<file path="src/rtl/fb_mem_arbiter.sv">
// fb_mem_arbiter: shares the single-port 64x10 block RAM between CPU port C and debug/loader port D.
// Latency: grant is combinational (0 cycles); read data returns 1 cycle after the granting edge.
// Backpressure: a losing requester is simply not granted and must hold its request; each denied cycle counts in o_conflicts.
//
// Ports:
//   i_clk, i_rst                  clock (rising edge), asynchronous active-low reset
//   i_c_* / i_d_*                 per-port request: req, we (1 = write), addr, wdata
//   i_d_lock                      while D holds the grant with this high, C is never granted
//   o_c_gnt / o_d_gnt             request accepted this cycle (combinational)
//   o_c_rvalid/rdata, o_d_*       registered read return, rdata forced to 0 when not valid
//   o_ram_we/addr/wdata           RAM control pins, driven by the winner (all 0 when idle)
//   i_ram_rdata                   RAM registered read output
//   o_conflicts                   saturating count of cycles in which a request was denied
module fb_mem_arbiter #(
    parameter int ADDRESS_WIDTH = 6,
    parameter int DATA_WIDTH    = 10
) (
    input  logic                     i_clk,
    input  logic                     i_rst,

    input  logic                     i_c_req,
    input  logic                     i_c_we,
    input  logic [ADDRESS_WIDTH-1:0] i_c_addr,
    input  logic [DATA_WIDTH-1:0]    i_c_wdata,

    input  logic                     i_d_req,
    input  logic                     i_d_we,
    input  logic [ADDRESS_WIDTH-1:0] i_d_addr,
    input  logic [DATA_WIDTH-1:0]    i_d_wdata,
    input  logic                     i_d_lock,

    output logic                     o_c_gnt,
    output logic                     o_d_gnt,
    output logic                     o_c_rvalid,
    output logic [DATA_WIDTH-1:0]    o_c_rdata,
    output logic                     o_d_rvalid,
    output logic [DATA_WIDTH-1:0]    o_d_rdata,

    output logic                     o_ram_we,
    output logic [ADDRESS_WIDTH-1:0] o_ram_addr,
    output logic [DATA_WIDTH-1:0]    o_ram_wdata,
    input  logic [DATA_WIDTH-1:0]    i_ram_rdata,

    output logic [7:0]               o_conflicts
);

    // One RAM access as seen on the RAM pins.
    typedef struct packed {
        logic                     we;
        logic [ADDRESS_WIDTH-1:0] addr;
        logic [DATA_WIDTH-1:0]    wdata;
    } acc_t;

    localparam logic PORT_C = 1'b0;
    localparam logic PORT_D = 1'b1;

    // State
    logic       r_last;        // port of the most recent grant
    logic       r_lock_held;   // D won while asserting d_lock and has not dropped it since
    logic       r_pend_c;      // C read granted at the previous edge
    logic       r_pend_d;      // D read granted at the previous edge
    logic [7:0] r_conflicts;

    // Combinational
    logic w_lock;
    logic w_c_gnt;
    logic w_d_gnt;
    logic w_denied;
    acc_t w_c_acc;
    acc_t w_d_acc;
    acc_t w_win_acc;

    assign w_c_acc = '{we: i_c_we, addr: i_c_addr, wdata: i_c_wdata};
    assign w_d_acc = '{we: i_d_we, addr: i_d_addr, wdata: i_d_wdata};

    // The lock only blocks C while d_lock is still high: in the cycle d_lock
    // falls the register is still set, but the contest already reverts to
    // round-robin (last = D there, so a waiting C wins immediately).
    assign w_lock = r_lock_held & i_d_lock;

    // Winner selection. Nothing is granted while reset is asserted.
    always_comb begin
        w_c_gnt = 1'b0;
        w_d_gnt = 1'b0;
        if (i_rst) begin
            case ({i_c_req, i_d_req})
                2'b10: w_c_gnt = ~w_lock;
                2'b01: w_d_gnt = 1'b1;
                2'b11: begin
                    if (w_lock || (r_last == PORT_C)) begin
                        w_d_gnt = 1'b1;
                    end else begin
                        w_c_gnt = 1'b1;
                    end
                end
                default: begin
                    w_c_gnt = 1'b0;
                    w_d_gnt = 1'b0;
                end
            endcase
        end
    end

    // RAM pins follow the winner; idle cycles drive all zeros.
    always_comb begin
        w_win_acc = '0;
        if (w_c_gnt) begin
            w_win_acc = w_c_acc;
        end else if (w_d_gnt) begin
            w_win_acc = w_d_acc;
        end
    end

    assign w_denied = (i_c_req & ~w_c_gnt) | (i_d_req & ~w_d_gnt);

    always_ff @(posedge i_clk or negedge i_rst) begin
        if (!i_rst) begin
            r_last      <= PORT_D;   // C wins the first contest after reset
            r_lock_held <= 1'b0;
            r_pend_c    <= 1'b0;
            r_pend_d    <= 1'b0;
            r_conflicts <= 8'd0;
        end else begin
            if (w_c_gnt) begin
                r_last <= PORT_C;
            end else if (w_d_gnt) begin
                r_last <= PORT_D;
            end

            if (!i_d_lock) begin
                r_lock_held <= 1'b0;
            end else if (w_d_gnt) begin
                r_lock_held <= 1'b1;
            end

            // At most one grant per cycle, so these are mutually exclusive.
            r_pend_c <= w_c_gnt & ~i_c_we;
            r_pend_d <= w_d_gnt & ~i_d_we;

            if (w_denied && (r_conflicts != 8'hFF)) begin
                r_conflicts <= r_conflicts + 8'd1;
            end
        end
    end

    assign o_c_gnt     = w_c_gnt;
    assign o_d_gnt     = w_d_gnt;
    assign o_ram_we    = w_win_acc.we;
    assign o_ram_addr  = w_win_acc.addr;
    assign o_ram_wdata = w_win_acc.wdata;

    // RAM output is only meaningful to the port whose read it answers.
    assign o_c_rvalid  = r_pend_c;
    assign o_d_rvalid  = r_pend_d;
    assign o_c_rdata   = r_pend_c ? i_ram_rdata : '0;
    assign o_d_rdata   = r_pend_d ? i_ram_rdata : '0;
    assign o_conflicts = r_conflicts;

    a_one_grant: assert property (@(posedge i_clk) disable iff (!i_rst) !(w_c_gnt && w_d_gnt));
    a_one_pend:  assert property (@(posedge i_clk) disable iff (!i_rst) !(r_pend_c && r_pend_d));

endmodule

</file>
<file path="config.mk">
export PLATFORM = ihp-sg13g2
export DESIGN_NAME = fb_mem_arbiter
export DESIGN_NICKNAME = d
export VERILOG_FILES = /design/src/rtl/fb_mem_arbiter.sv
export SDC_FILE = /design/constraint.sdc
export NUM_CORES = 1
export LEC_CHECK = 0
export ABC_AREA = 0
export BUFFER_PORTS_ARGS = -buffer_cell sg13g2_buf_2
export CORE_UTILIZATION = 31
export DETAILED_ROUTE_END_ITERATION = 7
export PLACE_DENSITY = 0.69
export SLEW_MARGIN = 5
export SYNTH_ARGS = -nofsm -noshare
export SYNTH_HDL_FRONTEND = slang
export SYNTH_SLANG_ARGS = --single-unit
</file>
<file path="constraint.sdc">
create_clock -name i_clk -period 0.9 [get_ports i_clk]
set_input_delay 0.045 -clock i_clk [delete_from_list [all_inputs] [get_ports i_clk]]
set_output_delay 0.045 -clock i_clk [all_outputs]
set_load 0.03 [all_outputs]
</file>
==> results of run 1 <==
worst max path at each step:
stage / from / endpoint / cells after the start
after global routing: r_lock_held / o_ram_wdata[5] / 7
after global placement: r_lock_held / o_conflicts[5] / 5
final: r_lock_held / o_ram_addr[1] / 7
after floorplan: r_lock_held / o_conflicts[5] / 5
after detailed placement: r_lock_held / o_conflicts[5] / 5
after CTS: r_lock_held / o_ram_wdata[0] / 7
through the flow:
stage | TNS, ns | instances
6_report | -2.87 | 262
5_1_grt | -4.44 | 262
4_1_cts | -2.99 | 261
3_5_place_dp | -0.0156 | 252
3_3_place_gp | 0 | 252
2_1_floorplan | 0 | 138
layer usage:
layer	vias up	routed length, um
Metal1	696	-
Metal2	515	3150
Metal3	4	2130
Metal4	0	42
Metal5	-	0
placed cells by master (no fill, tap or decap):
master,instances
a21oi_2,1
dlygate4sd3_1,2
mux2_1,6
buf_4,5
nand4_1,3
and4_2,1
and3_1,2
buf_8,4
a21o_1,1
nand2_1,10
and4_1,1
buf_2,101
o21ai_1,20
nor2b_1,2
nand3_1,3
a21oi_1,1
dfrbpq_2,4
dfrbpq_1,8
nand3b_1,1
nor2_1,3
nand2b_1,2
and2_1,20
inv_1,24
buf_16,1
buf_1,18
a221oi_1,1
nand2_2,17
registers in the layout, indices dropped and copies added, names as in the netlist:
| name | flops |
|---|---|
| o_conflicts | 8 |
| o_c_rvalid | 1 |
| r_last | 1 |
| r_lock_held | 1 |
| o_d_rvalid | 1 |
power by group through the flow:
| stage | Sequential [uW] | Clock (uW) | Combinational (uW) |
|---|---|---|---|
| 6_report | 977 | 253 | 884 |
| 5_1_grt | 991 | 280 | 946 |
| 4_1_cts | 978 | 257 | 873 |
| 3_5_place_dp | 987 | 0 | 828 |
| 3_3_place_gp | 986 | 0 | 821 |
| 2_1_floorplan | 1140 | 0 | 312 |
layout make-up:
class | instances | area, um^2 | area share [%]
Clock buffer | 4 | 50.8 | 1.70
Inverter | 24 | 131 | 4.38
Multi-Input combinational cell | 95 | 967 | 32.4
Sequential cell | 12 | 595 | 19.9
Timing Repair Buffer | 127 | 1240 | 41.6
critical path, cell delays in order (launching register included):
cell and delay [ns]:
dfrbpq_2 0.19, nand2_2 0.03, buf_2 0.07, and4_2 0.21, buf_8 0.11, nand2_2 0.04, o21ai_1 0.05, buf_2 0.14
kinds of logic (layout without fill, tap and decap cells):
logic type	after synthesis	in the layout	synth area share (%)
compound gates	24	24	13.6
mux	6	6	6.51
simple gates	65	65	33.8
flops	12	12	35.1
buf+inv	31	155	11.0
what timing repair did:
action | 4_1_cts | 5_1_grt
setup buffers | 3 | 1
resized for setup | 27 | 8
hold buffers | 2 | 0
endpoints found under the hold margin | 2 | 0
setup endpoints to repair | 22 | 28
pin swaps | 19 | 2
==> flow_metrics.env, run 1 <==
export IMPL_grt_pass1_wl_um=7980
export IMPL_grt_pass1_vias=1214
export IMPL_busiest_layer="Metal2"
export IMPL_synth_most_common_cell="nand2_1"
export IMPL_grt_max_degree=9
export IMPL_wirelength_um=5320
export IMPL_internal_power_uw=1440
export IMPL_synthTopCellsByArea="dfrbpq_1 (35%), nand2_1 (11%), and2_1 (11%)"
export IMPL_worstHoldStart="i_d_lock"
export IMPL_start_util_pct=31.9
export IMPL_vdd_drop_max_v=0.00787
export IMPL_n_antenna_cell=0
export IMPL_synth_largest_area_cell="dfrbpq_1"
export IMPL_syn_inst=138
export IMPL_io_buffers=97
export IMPL_r2r_setup_slack_ns=-0.06
export IMPL_syn_area_mm2=0.00167
export IMPL_hold_path_class="input pin to register"
export IMPL_setup_viol=25
export IMPL_stdcell_area_mm2=0.00298
export IMPL_numCtsBuffers=3
export IMPL_drive_gt1_share_pct=51.1
export IMPL_track_usage_pct=5.91
export IMPL_dp_hpwl_um=4600
export IMPL_avgRoutedWirePerCell_um=20.3
export IMPL_clock_sinks=12
export IMPL_whs_path_depth=3
export IMPL_rows=19
export IMPL_relSlewSlack_pct=92.8
export IMPL_nFillCells=302
export IMPL_fin_ws_ns=-0.163
export IMPL_grt_ovfl_total=0
export IMPL_crit_fanout=8
export IMPL_power_share_clock_pct=12.0
export IMPL_cts_htree_levels=1
export IMPL_rr_worst_depth=6
export IMPL_yosysWarningCount=1
export IMPL_synthDistinctLibCells=20
export IMPL_layout_nets=312
export IMPL_critPathLaunchType="register"
export IMPL_post_drt_via_cell_ratio=4.64
export IMPL_antenna_found_initial=0
export IMPL_ys_flop_type="dfrbpq_1"
export IMPL_rsz0062_at_grt="yes"
export IMPL_total_power_uw=2110
export IMPL_vias=1215
export IMPL_core_area_mm2=0.00524
export IMPL_synth_seq_cells=12
export IMPL_critical_path_required_ns=0.85
export IMPL_clk_latency_ns=0.17
export IMPL_ys_seq_area_share_pct=35.1
export IMPL_grt_util_metal2_pct=16.0
export IMPL_die_area_mm2=0.0118
export IMPL_fanout_violations=0
export IMPL_die_h_um=108
export IMPL_synthesis_nets=187
export IMPL_dp_worst_setup_slack_ns=-0.0156
export IMPL_min_period_ns=1.06
export IMPL_synth_top_area_share_pct=35.1
export IMPL_hold_path_endpoint="r_lock_held"
export IMPL_p_comb_share_pct=41.8
export IMPL_crit_path_end_kind="primary output"
export IMPL_cts_tree="done"
export IMPL_crit_type="register to primary output"
export IMPL_drt_iter0_drc=44
export IMPL_period_share_pct=118
export IMPL_first_pass_iters=4
export IMPL_pwr_density_cell_mw_per_mm2=708
export IMPL_grtUsagemetal4_pct=0
export IMPL_violations="setup timing"
export IMPL_clock_path_buffers=2
export IMPL_cp_arrival_ns=1.02
export IMPL_p_switching_uw=674
export IMPL_p_leak_uw=0.165
export IMPL_tightest_slew_ns=0.181
export IMPL_synth_top_cells_by_count="nand2_1 (26), inv_1 (24), and2_1 (20), o21ai_1 (20), dfrbpq_1 (12)"
export IMPL_cap_violations=0
export IMPL_skew_ns=0.00412
export IMPL_swShare_pct=31.9
export IMPL_areaGrowthSynthToFinish_pct=78.4
export IMPL_post_route_util_pct=57.0
export IMPL_cts_root_buf="buf_4"
export IMPL_gp_congestion=0.590
export IMPL_drc=0
export IMPL_grtUsagemetal3_pct=8.68
export IMPL_seqPwrFrac_pct=46.2
export IMPL_timing_rr_end="o_conflicts[5]"
export IMPL_max_freq_ghz=0.941
export IMPL_outcome="complete, but fails checks"
export IMPL_dieWidth_um=108
export IMPL_final_antenna_net_count=0
export IMPL_ios=98
export IMPL_worst_r2r_startpoint="r_lock_held"
export IMPL_placed_cell_area_mm2=0.00269
export IMPL_finalHoldViolations=0
export IMPL_synth_avg_cell_area_um2=12.1
export IMPL_n_tap_cell=0
export IMPL_hold_ws_ns=0.0303
export IMPL_maxSlewViolCount=0
export IMPL_clkTransAtPathRegs_ns=0.05
No activity file was read; power rests on OpenSTA's default activity.
==> run 2: changes to the inputs <==
SETUP_SLACK_MARGIN = 0.02   (was unset)
==> run 2 against run 1 <==
- first-iteration DRC count is 16% lower
- final cell count grew 1.1%
- the run still ends with setup timing unresolved
- largest power group unchanged
- worst hold slack got worse by 0.0030 ns
- global-route usage rose by 0.46 points
- routed wire length rose by 8.0%
- total power up 1.7%
- clock skew shrank 0.0029 ns
- sequential share of layout area is 0.30 points lower
- critical path depth shrank 1
- clock power is 3% lower
- critical path type unchanged
==> flow_metrics.env, run 2 (synthesis gave the netlist of run 1 again) <==
export IMPL_timing_rr_end="o_conflicts[5]"
export IMPL_cts_htree_levels=1
export IMPL_p_leak_uw=0.158
export IMPL_crit_path_cell_trace="nand2_2 -> and4_2 -> buf_8 -> nand2_2 -> o21ai_1 -> buf_2"
export IMPL_worst_r2r_startpoint="r_lock_held"
export IMPL_path_buf_inv=2
export IMPL_cap_violations=0
export IMPL_drt_iter0_drc=37
export IMPL_drive_gt1_share_pct=52.5
export IMPL_vdd_drop_max_v=0.00758
export IMPL_post_drt_via_cell_ratio=4.64
export IMPL_path_depth=6
export IMPL_vias=1230
export IMPL_antenna_found_initial=0
export IMPL_largest_reg_flops=8
export IMPL_worstSetupStartpoint="r_last"
export IMPL_grt_max_degree=9
export IMPL_rsz0062_at_grt="yes"
export IMPL_layout_nets=315
export IMPL_critPathLaunchType="register"
export IMPL_gp_congestion=0.586
export IMPL_wirelength_um=5750
export IMPL_tightest_slew_ns=0.188
export IMPL_cpPeakStageDelay_ns=0.24
export IMPL_layout_commonest_cell="buf_2"
export IMPL_die_h_um=108
export IMPL_critical_path_required_ns=0.85
export IMPL_drc=0
export IMPL_min_period_ns=1.03
export IMPL_clock_sinks=12
export IMPL_final_cell_mix="buf_2 (101), inv_1 (23), buf_1 (21), and2_1 (20), o21ai_1 (20)"
export IMPL_io_buffers=97
export IMPL_n_tap_cell=0
export IMPL_violations="setup timing"
export IMPL_dp_worst_setup_slack_ns=-0.00443
export IMPL_multiInputGateArea_um2=978
export IMPL_cp_arrival_ns=0.99
export IMPL_cts_tree="done"
export IMPL_period_share_pct=115
export IMPL_fanout_violations=0
export IMPL_maxSlewViolCount=0
export IMPL_fin_ws_ns=-0.134
export IMPL_track_usage_pct=6.37
export IMPL_crit_type="register to primary output"
export IMPL_avgRoutedWirePerCell_um=21.7
export IMPL_die_area_mm2=0.0118
export IMPL_slowest_stage="and4_2"
export IMPL_rr_worst_depth=6
export IMPL_grt_pass1_wl_um=8470
export IMPL_crit_top_cell="nand2_2"
export IMPL_rows=19
export IMPL_dieWidth_um=108
export IMPL_grt_ovfl_total=0
export IMPL_hold_path_class="input pin to register"
export IMPL_core_area_mm2=0.00524
export IMPL_pwr_density_cell_mw_per_mm2=707
export IMPL_grt_pass1_vias=1244
export IMPL_clkTransAtPathRegs_ns=0.04
export IMPL_n_antenna_cell=0
export IMPL_cts_root_buf="buf_4"
export IMPL_finalHoldViolations=0
export IMPL_final_antenna_net_count=0
export IMPL_stdcell_area_mm2=0.00304
export IMPL_crit_path_end_kind="primary output"
export IMPL_finalSetupTns_ns=-2.34
export IMPL_placed_cell_area_mm2=0.00268
export IMPL_ios=98
export IMPL_first_pass_iters=4
export IMPL_max_freq_ghz=0.967
export IMPL_crit_end="o_ram_addr[4]"
export IMPL_outcome="complete, but fails checks"
export IMPL_dp_hpwl_um=4790
export IMPL_total_power_uw=2150
export IMPL_post_route_util_pct=58.0
export IMPL_regArea_um2=597
export IMPL_clk_latency_ns=0.17
export IMPL_nFillCells=323
export IMPL_relSlewSlack_pct=92.5
export IMPL_crit_fanout=8
export IMPL_r2r_setup_slack_ns=-0.08
export IMPL_start_util_pct=31.9
export IMPL_areaGrowthSynthToFinish_pct=81.7
export IMPL_clock_path_buffers=2
export IMPL_path_delay_family="simple AND/OR/NAND/NOR gates"
export IMPL_skew_ns=0.00124
export IMPL_setup_viol=25
export IMPL_numCtsBuffers=3
run 2: changes by cell type in the layout (fill, tap and decap cells not counted), sizes merged:
cell	change
buf	+3
run 2: area by class of cell:
type,count,share of cell area [%]
clock buffer,4,1.67
sequential,12,19.6
timing repair buffer,130,42.1
multi-input combinational,95,32.2
inverter,24,4.36
run 2: worst min path at each step:
stage / from / endpoint / slack, ns / cells after the start
after global routing: i_d_lock / r_lock_held / 0.03 / 3
after global placement: i_c_we / o_c_rvalid / 0.16 / 2
after CTS: i_d_lock / r_lock_held / 0.02 / 3
final: i_d_lock / r_lock_held / 0.03 / 3
after floorplan: i_c_we / o_c_rvalid / 0.1 / 1
after detailed placement: i_c_we / o_c_rvalid / 0.17 / 2
run 2: through the flow:
stage	std cells	hold slack [ns]
3_3_place_gp	251	0.164
5_1_grt	265	0.0308
3_5_place_dp	251	0.165
2_1_floorplan	138	0.0978
4_1_cts	265	0.0228
6_report	265	0.0272
run 2: timing repair:
action	CTS	global route
endpoints found under the hold margin	2	0
gates resized for setup	32	8
setup endpoints to repair	25	32
pin swaps	20	8
hold buffers	2	0
setup buffers	8	0
run 2: metal layers:
layer / vias up / GRT usage [%] / wire length, um
Metal5: - / 0 / 0
Metal4: 0 / 0 / 29
Metal3: 8 / 8.86 / 2210
Metal2: 523 / 17.9 / 3510
Metal1: 699 / - / -
run 2: report_power, final:
part / internal (uW) / switching, uW
Clock: 135 / 110
Combinational: 402 / 519
Sequential: 921 / 61.4
Total: 1460 / 691
run 2: worst min-delay path: cells and delay by family:
kind            cells  cell delay, ns
buf+inv             2            0.09
compound gates      1            0.03
